<file path="config.mk">
export PLATFORM = asap7
export DESIGN_NAME = fetch_sequencer_flat
export DESIGN_NICKNAME = d
export VERILOG_FILES = /design/src/rtl/fetch_seq_pkg.sv /design/src/rtl/fetch_sequencer_if.sv /design/src/rtl/fseq_perf_cnt.sv /design/src/rtl/fetch_sequencer.sv /design/src/flat_wrapper.sv
export SDC_FILE = /design/constraint.sdc
export NUM_CORES = 1
export LEC_CHECK = 0
export ABC_AREA = 1
export BUFFER_PORTS_ARGS = -buffer_cell BUFx4_ASAP7_75t_R
export CORE_MARGIN = 1
export CORE_UTILIZATION = 48
export CORNER = BC
export CTS_CLUSTER_SIZE = 30
export DETAILED_ROUTE_END_ITERATION = 10
export GPL_ROUTABILITY_DRIVEN = 1
export PLACE_DENSITY = 0.89
export SYNTH_ARGS = -nofsm -noshare
export SYNTH_HDL_FRONTEND = slang
export SYNTH_SLANG_ARGS = --single-unit
</file>
<file path="constraint.sdc">
# times in ps, capacitances in fF
create_clock -name clk -period 180 [get_ports clk]
set_input_delay 36 -clock clk [delete_from_list [all_inputs] [get_ports clk]]
set_output_delay 36 -clock clk [all_outputs]
set_load 1 [all_outputs]
</file>
<file path="src/rtl/fetch_seq_pkg.sv">
// fetch_seq_pkg: shared types and constants for the fetch sequencer slice
package fetch_seq_pkg;

    typedef enum logic [2:0] {
        IDLE,
        FETCH,
        WAIT,
        ISSUE,
        BRANCH,
        DONE
    } fseq_state_e;

    localparam logic [8:0] HALT_INST_DEF = 9'h1FF;
    localparam int         PERF_W        = 16;

endpackage

</file>
<file path="src/rtl/fetch_sequencer_if.sv">
// fetch_sequencer_if: instruction-memory read port and decode/branch handshake
interface fetch_sequencer_if #(
    parameter int A = 4,
    parameter int W = 9
) ();

    logic         imem_req;
    logic [A-1:0] imem_addr;
    logic         imem_rvalid;
    logic [W-1:0] imem_rdata;
    logic         inst_valid;
    logic [W-1:0] inst;
    logic         dec_ready;
    logic         dec_branch;
    logic         br_resolve;
    logic         br_taken;

    modport master (
        output imem_req, imem_addr, inst_valid, inst,
        input  imem_rvalid, imem_rdata, dec_ready, dec_branch, br_resolve, br_taken
    );

    modport slave (
        input  imem_req, imem_addr, inst_valid, inst,
        output imem_rvalid, imem_rdata, dec_ready, dec_branch, br_resolve, br_taken
    );

endinterface

</file>
<file path="src/rtl/fseq_perf_cnt.sv">
// fseq_perf_cnt: saturating event counter with synchronous clear
module fseq_perf_cnt
    import fetch_seq_pkg::*;
(
    input  logic              clk,
    input  logic              reset,
    input  logic              clr_i,
    input  logic              inc_i,
    output logic [PERF_W-1:0] cnt_o
);

    logic [PERF_W-1:0] cnt_q;

    // clear wins over increment; the count sticks at all-ones
    always_ff @(posedge clk) begin
        if (reset || clr_i) cnt_q <= '0;
        else if (inc_i && !(&cnt_q)) cnt_q <= cnt_q + 1'b1;
    end

    assign cnt_o = cnt_q;

endmodule

</file>
<file path="src/rtl/fetch_sequencer.sv">
// fetch_sequencer: control FSM owning the PC register controls, imem reads and
// decode handoff. Define FETCH_SEQ_PERF_EN to add the cyc_cnt/stall_cnt counters.
module fetch_sequencer
    import fetch_seq_pkg::*;
#(
    parameter int           A         = 4,
    parameter int           W         = 9,
    parameter logic [W-1:0] HALT_INST = HALT_INST_DEF
) (
    input  logic                clk,
    input  logic                reset,
    input  logic                start,
    input  logic [A-1:0]        start_addr,
    input  logic [A-1:0]        pc,
    output logic                pc_load,
    output logic                pc_hold,
    output logic                pc_branch,
    output logic                pc_take,
    fetch_sequencer_if.master   bus,
    output logic                done
`ifdef FETCH_SEQ_PERF_EN
    ,
    output logic [PERF_W-1:0]   cyc_cnt,
    output logic [PERF_W-1:0]   stall_cnt
`endif
);

    localparam logic [2:0] S_IDLE   = IDLE;
    localparam logic [2:0] S_FETCH  = FETCH;
    localparam logic [2:0] S_WAIT   = WAIT;
    localparam logic [2:0] S_ISSUE  = ISSUE;
    localparam logic [2:0] S_BRANCH = BRANCH;
    localparam logic [2:0] S_DONE   = DONE;

    logic [2:0]   state_q, state_d;
    logic [W-1:0] inst_q, inst_d;
    logic         req, valid;
    logic         unused_start_addr;

    // start_addr goes straight to the PC register; the sequencer only pulses pc_load
    assign unused_start_addr = ^start_addr;

    // next state, instruction latch and all control strobes; reset forces the idle pattern
    always_comb begin
        state_d   = state_q;
        inst_d    = inst_q;
        pc_load   = 1'b0;
        pc_hold   = 1'b1;
        pc_branch = 1'b0;
        pc_take   = 1'b0;
        req       = 1'b0;
        valid     = 1'b0;
        done      = 1'b0;
        case (state_q)
            S_IDLE, S_DONE: begin
                done = (state_q == S_DONE);
                if (start) begin
                    pc_load = 1'b1;
                    state_d = S_FETCH;
                end
            end
            S_FETCH: begin
                req     = 1'b1;
                state_d = S_WAIT;
            end
            S_WAIT: begin
                if (bus.imem_rvalid) begin
                    inst_d  = bus.imem_rdata;
                    state_d = (bus.imem_rdata == HALT_INST) ? S_DONE : S_ISSUE;
                end
            end
            S_ISSUE: begin
                valid = 1'b1;
                if (bus.dec_ready) begin
                    pc_hold = bus.dec_branch;
                    state_d = bus.dec_branch ? S_BRANCH : S_FETCH;
                end
            end
            S_BRANCH: begin
                if (bus.br_resolve) begin
                    pc_hold   = 1'b0;
                    pc_branch = 1'b1;
                    pc_take   = bus.br_taken;
                    state_d   = S_FETCH;
                end
            end
            default: state_d = S_IDLE;
        endcase
        if (reset) begin
            pc_load   = 1'b0;
            pc_hold   = 1'b1;
            pc_branch = 1'b0;
            pc_take   = 1'b0;
            req       = 1'b0;
            valid     = 1'b0;
            done      = 1'b0;
        end
    end

    // state and registered instruction
    always_ff @(posedge clk) begin
        if (reset) begin
            state_q <= S_IDLE;
            inst_q  <= '0;
        end else begin
            state_q <= state_d;
            inst_q  <= inst_d;
        end
    end

    assign bus.imem_req   = req;
    assign bus.imem_addr  = pc;
    assign bus.inst_valid = valid;
    assign bus.inst       = inst_q;

`ifdef FETCH_SEQ_PERF_EN
    logic cyc_inc, stall_inc;

    assign cyc_inc   = (state_q != S_IDLE) && (state_q != S_DONE);
    assign stall_inc = (state_q == S_WAIT) || (state_q == S_BRANCH) ||
                       ((state_q == S_ISSUE) && !bus.dec_ready);

    fseq_perf_cnt u_cyc (
        .clk   (clk),
        .reset (reset),
        .clr_i (pc_load),
        .inc_i (cyc_inc),
        .cnt_o (cyc_cnt)
    );

    fseq_perf_cnt u_stall (
        .clk   (clk),
        .reset (reset),
        .clr_i (pc_load),
        .inc_i (stall_inc),
        .cnt_o (stall_cnt)
    );
`endif

endmodule

</file>
<file path="src/flat_wrapper.sv">
// flat-port wrapper written by rule: the top's interface ports become plain ports
module fetch_sequencer_flat import fetch_seq_pkg::*;
#(
    parameter int           A         = 4,
    parameter int           W         = 9,
    parameter logic [W-1:0] HALT_INST = HALT_INST_DEF
)
  (clk, reset, start, start_addr, pc, pc_load, pc_hold, pc_branch, pc_take, done, bus_imem_req, bus_imem_addr, bus_inst_valid, bus_inst, bus_imem_rvalid, bus_imem_rdata, bus_dec_ready, bus_dec_branch, bus_br_resolve, bus_br_taken);
  fetch_sequencer_if #(.A(A), .W(W)) bus_i ();
  input  logic clk;
  input  logic reset;
  input  logic start;
  input  logic [A-1:0] start_addr;
  input  logic [A-1:0] pc;
  output logic pc_load;
  output logic pc_hold;
  output logic pc_branch;
  output logic pc_take;
  output logic done;
  output wire logic [$bits(bus_i.imem_req)-1:0] bus_imem_req;
  output wire logic [$bits(bus_i.imem_addr)-1:0] bus_imem_addr;
  output wire logic [$bits(bus_i.inst_valid)-1:0] bus_inst_valid;
  output wire logic [$bits(bus_i.inst)-1:0] bus_inst;
  input wire logic [$bits(bus_i.imem_rvalid)-1:0] bus_imem_rvalid;
  input wire logic [$bits(bus_i.imem_rdata)-1:0] bus_imem_rdata;
  input wire logic [$bits(bus_i.dec_ready)-1:0] bus_dec_ready;
  input wire logic [$bits(bus_i.dec_branch)-1:0] bus_dec_branch;
  input wire logic [$bits(bus_i.br_resolve)-1:0] bus_br_resolve;
  input wire logic [$bits(bus_i.br_taken)-1:0] bus_br_taken;
  assign bus_imem_req = bus_i.imem_req;
  assign bus_imem_addr = bus_i.imem_addr;
  assign bus_inst_valid = bus_i.inst_valid;
  assign bus_inst = bus_i.inst;
  assign bus_i.imem_rvalid = bus_imem_rvalid;
  assign bus_i.imem_rdata = bus_imem_rdata;
  assign bus_i.dec_ready = bus_dec_ready;
  assign bus_i.dec_branch = bus_dec_branch;
  assign bus_i.br_resolve = bus_br_resolve;
  assign bus_i.br_taken = bus_br_taken;
  fetch_sequencer #(.A(A), .W(W), .HALT_INST(HALT_INST)) u_core (.clk(clk), .reset(reset), .start(start), .start_addr(start_addr), .pc(pc), .pc_load(pc_load), .pc_hold(pc_hold), .pc_branch(pc_branch), .pc_take(pc_take), .bus(bus_i), .done(done));
endmodule
</file>
==> summary.txt, run 1 <==
========================================================================================
VDD IR-drop max                                                                  17.1 mV
Worst clock skew on the final layout                                             1.67 ps
PD cells                                                                    40000 mW/mm²
Fin crit share                                                                      1.10
Area used by sequential logic in the layout                                     3.51 µm²
Core area                                                                       24.9 µm²
Worst skew pair latency                                                            30 ps
DR DRC count                                                                           0
Critical Path Max Stage Delay                                                      53 ps
Slew of the pin with the lowest slew margin                                      59.9 ps
Syn_nets                                                                             139
Kind of cell with the highest combined delay on the critical path             flip-flops
Count of boundary I/O pins                                                            45
Ratio of cells with drive above 1 in the final layout                              0.445
Filler-free cell count of the finished design                                        191
Placement-stage worst setup slack                                                1.19 ps
Status                                                                      finished, violations left
Total half-perimeter wirelength after legalization and detailed placement         208 µm
Starting utilization of the core area                                              0.518
Path type of the worst min-delay path                                       primary input to register
Final-layout fill cell count                                                         137
Worst-path cell chain                                                       INVx3 > NOR2x1 > BUFx3 > NAND2x2 > NOR2x1 > BUFx4
Clock sinks                                                                           12
Total setup violations reported at the end of the flow                                 6
Clock tree from TritonCTS                                                          built
Synth-to-Final Area Change                                                         40.6%
Final core occ                                                                     0.727
Post-route design area                                                          18.1 µm²
GRT Resource Usage Total                                                          0.0649
Setup TNS                                                                       -80.2 ps
Maximum clock insertion buffer count                                                   2
Most frequent standard cell in the layout excluding fill and tap cells             BUFx4
Total Die Area                                                                  51.6 µm²
Commonest non-fill, non-tap cells in the layout                             BUFx4 (28), NAND2x1 (21), INVx1 (20), BUFx3 (12)
Worst EP required                                                                 144 ps
Worst-path maximum fanout                                                              4
Cell row count                                                                        18
Total congestion overflow                                                              0
Area after detailed placement                                                   17.2 µm²
Routed len/inst                                                                  1.32 µm
Number of buffers and inverters on the critical path                                   3
RSZ-0062 raised after global routing                                                 yes
WP data arrival                                                                   162 ps
Failing checks                                                              setup timing
Most frequent CP cell                                                             NOR2x1
Post-synthesis cell area                                                        12.9 µm²
Minimum clock period                                                              198 ps
Number of cells after detailed placement                                             183
Leak                                                                             12.3 nW
Synth warn                                                                             1
Vias in the first global route                                                      1062
Clock transition at path regs                                                      15 ps
Maxcap violations                                                                      0
Post-route ant nets                                                                    0
Iteration-0 DRC count of the detailed router                                           6
First-pass GRT wire length                                                        433 µm
Final Hold Violating Endpoints                                                         0
Total vias in the final route                                                       1043
Horizontal die dimension                                                         7.18 µm
Post-synthesis sequential area ratio                                               0.271
Rel. slew slack                                                                    0.813
Flip-flop and latch count after synthesis                                             12
PnR worst setup slack                                                           -17.8 ps
Port bufs                                                                             32
# diodes                                                                               0
Maximum number of pins on one net before global-route repair                          19
Count of unique library cells instantiated by Yosys                                   19
Placer congestion estimate                                                         0.542
Mean area per synthesized cell                                                 0.113 µm²
Cell with the largest stage delay on the worst path                             DFFHQNx2
Final #Nets                                                                          182
Clock buffer count from CTS                                                            3
Number of levels the H-tree was split into                                             1
CP endpoint kind                                                            primary output
Height of the die                                                                7.18 µm
Area used by multi-input combinational logic                                    7.64 µm²
Number of vias per cell after detailed routing                                      5.46
Max Slew Vio Count                                                                     0
Crit path launch type                                                           register
Routed WL                                                                         252 µm
Setup Crit Path Kind                                                        register to primary output
Cells after Synth                                                                    114
Highest attainable clock frequency                                              5060 MHz
1st-pass router iterations                                                             2
Root Buffer Master                                                                 BUFx2
========================================================================================
==> repair_timing <==
item                                    in CTS  in global routing
setup buffers                                4                  1
resized for setup                            8                  3
pin swaps                                    7                  4
hold buffers                                 0                  0
endpoints found under the setup margin       7                  7
==> state kept, by name (all words and copies together), names as in the netlist <==
name / cells
u_core.bus.inst: 9
u_core.state_q: 3
==> metrics by stage <==
stage	hold slack, ps	total power (W)
floorplan	30.7	0.000530
global placement	49.8	0.000621
detailed placement	50.4	0.000628
CTS	17.3	0.000718
global route	17.1	0.000750
finish	17.8	0.000726
==> where the power goes <==
part           switching (W)  internal [W]   total, W
Combinational       0.000258      0.000233   0.000491
Clock              0.0000322     0.0000226  0.0000548
Sequential         0.0000277      0.000152   0.000180
==> cell families (layout without fill, tap and decap cells) <==
family,after synthesis,in the layout,synth area share
and+or+nand+nor,51,51,0.398
buffers and inverters,30,71,0.141
AOI/OAI and AO/OA,21,21,0.190
DFF,12,12,0.271
==> final timing paths <==
check                                       start                              end  slack (ps)  cells after the start
setup / recovery   u_core.state_q[2]$_SDFFE_PP0P_                     bus_imem_req         -18                      6
hold / removal                              reset   u_core.state_q[0]$_SDFFE_PP0P_          18                      2
setup reg to reg   u_core.state_q[2]$_SDFFE_PP0P_  u_core.bus.inst[7]$_SDFFE_PP0P_           8                      6
hold reg to reg   u_core.bus.inst[7]$_SDFFE_PP0P_  u_core.bus.inst[7]$_SDFFE_PP0P_          57                      2
==> cell usage after synthesis <==
master | instances | area, µm²
AND4x1 | 1 | 0.102
AND3x1 | 5 | 0.437
OAI21x1 | 7 | 0.816
DFFHQNx1 | 12 | 3.50
AOI21x1 | 3 | 0.350
AOI22x1 | 1 | 0.146
NAND3x1 | 4 | 0.642
AO21x1 | 1 | 0.0875
INVx1 | 20 | 0.875
NOR3x1 | 1 | 0.160
NOR2x1 | 11 | 0.962
OA211x2 | 9 | 1.05
NAND2x2 | 4 | 0.583
BUFx2 | 5 | 0.365
AND2x2 | 2 | 0.175
NOR2x2 | 1 | 0.146
BUFx6f | 3 | 0.437
INVx3 | 2 | 0.146
NAND2x1 | 22 | 1.92
==> cell type report <==
type | count | area share
multi-input combinational | 72 | 0.421
timing repair buffer | 46 | 0.259
sequential | 12 | 0.194
tap | 36 | 0.0579
inverter | 22 | 0.0563
clock buffer | 3 | 0.0121
==> layer usage <==
| layer | vias to the layer above | global-route usage | wire length [µm] |
|---|---|---|---|
| M2 | 535 | 0.123 | 85 |
| M7 | - | 0 | 0 |
| M4 | 21 | 0.0352 | 31 |
| M6 | 0 | 0.00128 | 0 |
| M1 | 437 | - | - |
| M5 | 2 | 0.0293 | 16 |
| M3 | 48 | 0.129 | 119 |
(Power assumes the default switching activity.)
==> run 2, diff against run 1 <==
--- a/config.mk
+++ b/config.mk
@@ -13,7 +13,7 @@
 export CTS_CLUSTER_SIZE = 30
 export DETAILED_ROUTE_END_ITERATION = 10
 export GPL_ROUTABILITY_DRIVEN = 1
-export PLACE_DENSITY = 0.89
+export PLACE_DENSITY = 0.88
 export SYNTH_ARGS = -nofsm -noshare
 export SYNTH_HDL_FRONTEND = slang
 export SYNTH_SLANG_ARGS = --single-unit
==> summary.txt, run 2 (same netlist as run 1, synthesis figures left out) <==
========================================================================================
Placement-stage worst setup slack                                                1.20 ps   was 1.19 ps
Port bufs                                                                             32   unchanged
Layer with the highest usage                                                          M3   unchanged
GR Util M4                                                                        0.0328   was 0.0352
Most frequent standard cell in the layout excluding fill and tap cells             BUFx4   unchanged
Cell count of the worst reg-to-reg path                                                9   was 6
Max reg flops                                                                          9   unchanged
Clock tree from TritonCTS                                                          built   unchanged
Fraction of M3 tracks used by global routing                                       0.134   was 0.129
Root Buffer Master                                                                 BUFx2   unchanged
Leak                                                                             13.1 nW   was 12.3 nW
Worst clock skew on the final layout                                             1.54 ps   was 1.67 ps
GRT Resource Usage Total                                                          0.0633   was 0.0649
Int Power                                                                     0.000448 W   was 0.000408 W
Maxcap violations                                                                      0   unchanged
Iteration-0 DRC count of the detailed router                                          13   was 6
Ratio of cells with drive above 1 in the final layout                              0.465   was 0.445
Number of vias per cell after detailed routing                                      5.50   was 5.46
Total Die Area                                                                  51.6 µm²   unchanged
Rel. slew slack                                                                    0.887   was 0.813
# diodes                                                                               0   unchanged
Final core occ                                                                     0.756   was 0.727
First-pass GRT wire length                                                        421 µm   was 433 µm
Starting utilization of the core area                                              0.518   unchanged
Path type of the worst min-delay path                                       primary input to register   unchanged
Number of levels the H-tree was split into                                             1   unchanged
Hold Worst Slack                                                                 18.0 ps   was 17.8 ps
Clock sinks                                                                           12   unchanged
Portion of total power attributed to sequential cells                              0.232   was 0.248
Vias in the first global route                                                      1059   was 1062
Cell row count                                                                        18   unchanged
Max Slew Vio Count                                                                     0   unchanged
Height of the die                                                                7.18 µm   unchanged
Clk network pwr share                                                              0.090   was 0.076
Post-route ant nets                                                                    0   unchanged
Depth of the worst hold-timing path                                                    2   unchanged
1st-pass router iterations                                                             2   unchanged
Setup Crit Path Kind                                                        register to primary output   unchanged
Routed WL                                                                         261 µm   was 252 µm
Commonest non-fill, non-tap cells in the layout                             BUFx4 (27), NAND2x1 (22), INVx1 (20)   was BUFx4 (28), NAND2x1 (21), INVx1 (20), BUFx3 (12)
Total congestion overflow                                                              0   unchanged
Final Hold Violating Endpoints                                                         0   unchanged
Horizontal die dimension                                                         7.18 µm   unchanged
Global routing M2 resource utilization                                             0.115   was 0.123
Synth-to-Final Area Change                                                         46.0%   was 40.6%
Minimum clock period                                                              198 ps   about the same
Switch Pwr                                                                    0.000335 W   was 0.000318 W
Clock buffer count from CTS                                                            3   unchanged
PD cells                                                                    41500 mW/mm²   was 40000 mW/mm²
Worst-path maximum fanout                                                              4   unchanged
Count of boundary I/O pins                                                            45   unchanged
Slew of the pin with the lowest slew margin                                      36.1 ps   was 59.9 ps
Switching power as a share of total power                                          0.428   was 0.438
Failing checks                                                              setup timing   unchanged
PnR worst setup slack                                                           -17.5 ps   was -17.8 ps
CP endpoint kind                                                            primary output   unchanged
Highest attainable clock frequency                                              5060 MHz   about the same
DR DRC count                                                                           0   unchanged
Gate power share                                                                   0.678   was 0.676
Worst EP required                                                                 144 ps   about the same
Maximum clock insertion buffer count                                                   2   unchanged
Crit path launch type                                                           register   unchanged
Total half-perimeter wirelength after legalization and detailed placement         212 µm   was 208 µm
Maximum number of pins on one net before global-route repair                          19   unchanged
Total setup violations reported at the end of the flow                                 6   unchanged
Worst skew pair latency                                                            30 ps   about the same
Total vias in the final route                                                       1073   was 1043
Status                                                                      finished, violations left   unchanged
Clock transition at path regs                                                      17 ps   was 15 ps
WP data arrival                                                                   162 ps   about the same
Final #Nets                                                                          185   was 182
Routed len/inst                                                                  1.34 µm   was 1.32 µm
Core area                                                                       24.9 µm²   unchanged
Placer congestion estimate                                                         0.532   was 0.542
RSZ-0062 raised after global routing                                                 yes   unchanged
Fin crit share                                                                      1.10   about the same
VDD IR-drop max                                                                  18.7 mV   was 17.1 mV
========================================================================================
run 2: per-stage QoR:
stage          TNS [ps]  area [µm²]  cells  total power, W
2_1_floorplan         0        12.9    114        0.000530
5_1_grt            -117        18.8    195        0.000808
6_report          -82.5        18.8    195        0.000782
3_5_place_dp          0        17.3    184        0.000634
4_1_cts           -85.9        18.3    191        0.000745
3_3_place_gp          0        17.3    184        0.000626
run 2: critical path: stages, from the launching register on:
cell and delay [ps]:
DFFHQNx2 50, NAND2x1 13, NOR2x1 14, NAND2x1 16, NAND2x2 10, INVx3 7, NAND3x1 7, BUFx4f 14
run 2: timing repair:
| item | CTS | global route |
|---|---|---|
| pin swaps | 14 | 2 |
| hold buffers | 0 | 0 |
| setup endpoints to repair | 7 | 16 |
| setup buffers | 3 | 2 |
| resized for setup | 16 | 3 |
| cloned | 0 | 2 |
run 2: final cells by class:
| type | instances | area, µm² |
|---|---|---|
| well taps | 36 | 1.05 |
| inverters | 22 | 1.02 |
| fillers | 138 | 6.09 |
| multi-input cells | 74 | 7.93 |
| flip-flops and latches | 12 | 3.53 |
| clock buffers | 4 | 0.335 |
| repair buffers | 47 | 4.97 |
run 2: final timing paths:
path | end | from | slack, ps
worst min-delay path | u_core.state_q[0]$_SDFFE_PP0P_ | reset | 18
worst max register to register | u_core.state_q[2]$_SDFFE_PP0P_ | u_core.state_q[2]$_SDFFE_PP0P_ | 4
worst min register to register | u_core.bus.inst[7]$_SDFFE_PP0P_ | u_core.bus.inst[7]$_SDFFE_PP0P_ | 56
worst max-delay path | pc_hold | u_core.state_q[0]$_SDFFE_PP0P_ | -18
run 2: power by group through the flow:
stage	combinational [W]	sequential [W]	clock [W]
finish	0.000530	0.000182	0.0000702
global route	0.000550	0.000183	0.0000742
CTS	0.000494	0.000180	0.0000705
detailed placement	0.000452	0.000182	0
global placement	0.000445	0.000181	0
floorplan	0.000352	0.000178	0
run 2: per-layer routing:
metal / routed length [µm] / up-vias
M1: - / 446
M2: 90 / 541
M3: 126 / 60
M4: 27 / 26
M5: 16 / 0
M6: 0 / 0
M7: 0 / -
==> run 3, diff against run 2 <==
--- a/config.mk
+++ b/config.mk
@@ -7,6 +7,7 @@
 export LEC_CHECK = 0
 export ABC_AREA = 1
 export BUFFER_PORTS_ARGS = -buffer_cell BUFx4_ASAP7_75t_R
+export CAP_MARGIN = 20
 export CORE_MARGIN = 1
 export CORE_UTILIZATION = 48
 export CORNER = BC
==> constraint.sdc (replaced) <==
# times in ps, capacitances in fF
create_clock -name clk -period 180 [get_ports clk]
set_input_delay 18 -clock clk [delete_from_list [all_inputs] [get_ports clk]]
set_output_delay 18 -clock clk [all_outputs]
set_load 1 [all_outputs]
==> summary.txt, run 3 (same netlist as run 1, synthesis figures left out) <==
========================================================================================
Highest attainable clock frequency                                              5330 MHz   was 5060 MHz
Final Hold Violating Endpoints                                                         0   unchanged
Clock transition at path regs                                                      18 ps   was 17 ps
Synth-to-Final Area Change                                                         46.3%   was 46.0%
WP data arrival                                                                   170 ps   was 162 ps
Routed len/inst                                                                  1.34 µm   about the same
Worst-path cell chain                                                       BUFx6f > NOR2x2 > NAND3x1 > NAND2x2 > INVx3 > NAND3x1 > BUFx4f   was NAND2x1 > NOR2x1 > NAND2x1 > NAND2x2 > INVx3 > NAND3x1 > BUFx4f
Crit path launch type                                                           register   unchanged
Worst EP required                                                                 162 ps   was 144 ps
Portion of total power attributed to sequential cells                              0.243   was 0.232
Int Power                                                                     0.000443 W   was 0.000448 W
FF-to-FF End                                                                u_core.bus.inst[7]$_SDFFE_PP0P_   was u_core.state_q[2]$_SDFFE_PP0P_
Worst setup path endpoint                                                        pc_hold   unchanged
Total Die Area                                                                  51.6 µm²   unchanged
Area used by multi-input combinational logic                                    7.87 µm²   was 7.93 µm²
Clock tree from TritonCTS                                                          built   unchanged
DRT M2 WL                                                                          89 µm   was 90 µm
CP endpoint kind                                                            primary output   unchanged
Clock sinks                                                                           12   unchanged
Iteration-0 DRC count of the detailed router                                           2   was 13
Max Slew Vio Count                                                                     0   unchanged
VDD IR-drop max                                                                  18.5 mV   was 18.7 mV
Root Buffer Master                                                                 BUFx2   unchanged
Maxcap violations                                                                      0   unchanged
Number of vias per cell after detailed routing                                      5.30   was 5.50
Final-layout fill cell count                                                         143   was 138
Worst-path maximum fanout                                                              4   unchanged
Routed WL                                                                         260 µm   was 261 µm
Reg2reg setup slack                                                                 4 ps   about the same
First-pass GRT wire length                                                        460 µm   was 421 µm
Minimum clock period                                                              188 ps   was 198 ps
Number of levels the H-tree was split into                                             1   unchanged
Final core occ                                                                     0.757   was 0.756
Commonest non-fill, non-tap cells in the layout                             BUFx4 (29), NAND2x1 (19), INVx1 (18), BUFx3 (10)   was BUFx4 (27), NAND2x1 (22), INVx1 (20)
Cell row count                                                                        18   unchanged
Clk network pwr share                                                              0.091   was 0.090
Switching power as a share of total power                                          0.435   was 0.428
Count of boundary I/O pins                                                            45   unchanged
Cell count of the worst reg-to-reg path                                                7   was 9
Horizontal die dimension                                                         7.18 µm   unchanged
GRT Resource Usage Total                                                          0.0689   was 0.0633
Placer congestion estimate                                                         0.530   was 0.532
Fin crit share                                                                      1.04   was 1.10
Worst setup path startpoint                                                 u_core.state_q[0]$_SDFFE_PP0P_   unchanged
Max reg flops                                                                          9   unchanged
Critical Path Max Stage Delay                                                      55 ps   was 50 ps
Total half-perimeter wirelength after legalization and detailed placement         203 µm   was 212 µm
Final #Nets                                                                          184   was 185
Maximum clock insertion buffer count                                                   2   unchanged
Vias in the first global route                                                      1123   was 1059
Path type of the worst min-delay path                                       primary input to register   unchanged
Slew of the pin with the lowest slew margin                                      53.8 ps   was 36.1 ps
Rel. slew slack                                                                    0.832   was 0.887
Reg2reg start                                                               u_core.state_q[0]$_SDFFE_PP0P_   was u_core.state_q[2]$_SDFFE_PP0P_
Area used by sequential logic in the layout                                     3.54 µm²   was 3.53 µm²
Post-route ant nets                                                                    0   unchanged
Height of the die                                                                7.18 µm   unchanged
Worst skew pair latency                                                            30 ps   about the same
Failing checks                                                              setup timing   unchanged
Total setup violations reported at the end of the flow                                 4   was 6
Leak                                                                             13.4 nW   was 13.1 nW
Hold Worst Slack                                                                 11.6 ps   was 18.0 ps
PD cells                                                                    41500 mW/mm²   about the same
Cell with the largest stage delay on the worst path                             DFFHQNx2   unchanged
Clock buffer count from CTS                                                            3   unchanged
RSZ-0062 raised after global routing                                                 yes   unchanged
Total congestion overflow                                                              0   unchanged
DR DRC count                                                                           0   unchanged
Gate power share                                                                   0.667   was 0.678
M3 layer wire length in the routed design                                         126 µm   unchanged
Port bufs                                                                             32   unchanged
Detail Route M4 WL                                                                 26 µm   was 27 µm
Switch Pwr                                                                    0.000340 W   was 0.000335 W
Core area                                                                       24.9 µm²   unchanged
Worst clock skew on the final layout                                             1.89 ps   was 1.54 ps
Ratio of cells with drive above 1 in the final layout                              0.506   was 0.465
Starting utilization of the core area                                              0.518   unchanged
Setup Crit Path Kind                                                        register to primary output   unchanged
Maximum number of pins on one net before global-route repair                          19   unchanged
Total vias in the final route                                                       1029   was 1073
PnR worst setup slack                                                           -7.66 ps   was -17.5 ps
1st-pass router iterations                                                             2   unchanged
Most frequent CP cell                                                            NAND3x1   was NAND2x1
Power, Total                                                                  0.000783 W   was 0.000782 W
# diodes                                                                               0   unchanged
Most frequent standard cell in the layout excluding fill and tap cells             BUFx4   unchanged
Status                                                                      finished, violations left   unchanged
========================================================================================
run 3: power groups by stage:
stage | sequential (W) | combinational [W] | clock, W
6_report | 0.000190 | 0.000522 | 0.0000709
4_1_cts | 0.000189 | 0.000504 | 0.0000713
5_1_grt | 0.000192 | 0.000545 | 0.0000749
3_3_place_gp | 0.000188 | 0.000413 | 0
3_5_place_dp | 0.000188 | 0.000419 | 0
2_1_floorplan | 0.000178 | 0.000352 | 0
run 3: how the worst min path moves through the flow:
| stage | from | endpoint | slack [ps] | depth (start not counted) |
|---|---|---|---|---|
| final | reset | u_core.state_q[0]$_SDFFE_PP0P_ | 12 | 3 |
| after global routing | bus_imem_rdata[1] | u_core.bus.inst[1]$_SDFFE_PP0P_ | 10 | 2 |
| after CTS | reset | u_core.state_q[0]$_SDFFE_PP0P_ | 11 | 3 |
| after detailed placement | reset | u_core.state_q[0]$_SDFFE_PP0P_ | 32 | 2 |
| after global placement | reset | u_core.state_q[0]$_SDFFE_PP0P_ | 32 | 2 |
| after floorplan | reset | u_core.state_q[0]$_SDFFE_PP0P_ | 13 | 1 |
run 3: per-layer routing:
layer / part of all wire / vias to the layer above / track usage
M1: - / 442 / -
M2: 0.34 / 513 / 0.127
M3: 0.48 / 50 / 0.145
M4: 0.10 / 24 / 0.0303
M5: 0.065 / 0 / 0.0335
M6: 0 / 0 / 0
M7: 0 / - / 0
run 3: final cells by class:
type,instances,share of cell area
multi-input combinational,72,0.417
timing repair buffer,48,0.266
sequential,12,0.188
inverter,22,0.0564
tap,36,0.0556
clock buffer,4,0.0178
run 3: metrics by stage:
stage                     setup slack (ps)  instances  TNS (ps)  cell area (µm²)
after floorplan                       10.8        114         0             12.9
after global placement                6.80        179         0             16.9
after detailed placement              5.12        179         0             16.9
after CTS                            -6.60        191     -15.4             18.5
after global routing                 -12.2        194     -41.3             18.9
final                                -7.66        194     -14.8             18.9
run 3: worst max-delay path, delay by kind of cell, from the launching register on:
family	cells	cell delay (ps)
buffers and inverters	3	41
DFF	1	55
and+or+nand+nor	4	42
run 3: what timing repair did:
item | in CTS | in global routing
resized for setup | 17 | 2
gates cloned | 0 | 0
setup buffers | 7 | 3
hold endpoints to repair | 1 | 0
pin swaps | 6 | 8
endpoints found under the setup margin | 5 | 12
hold buffers | 1 | 0
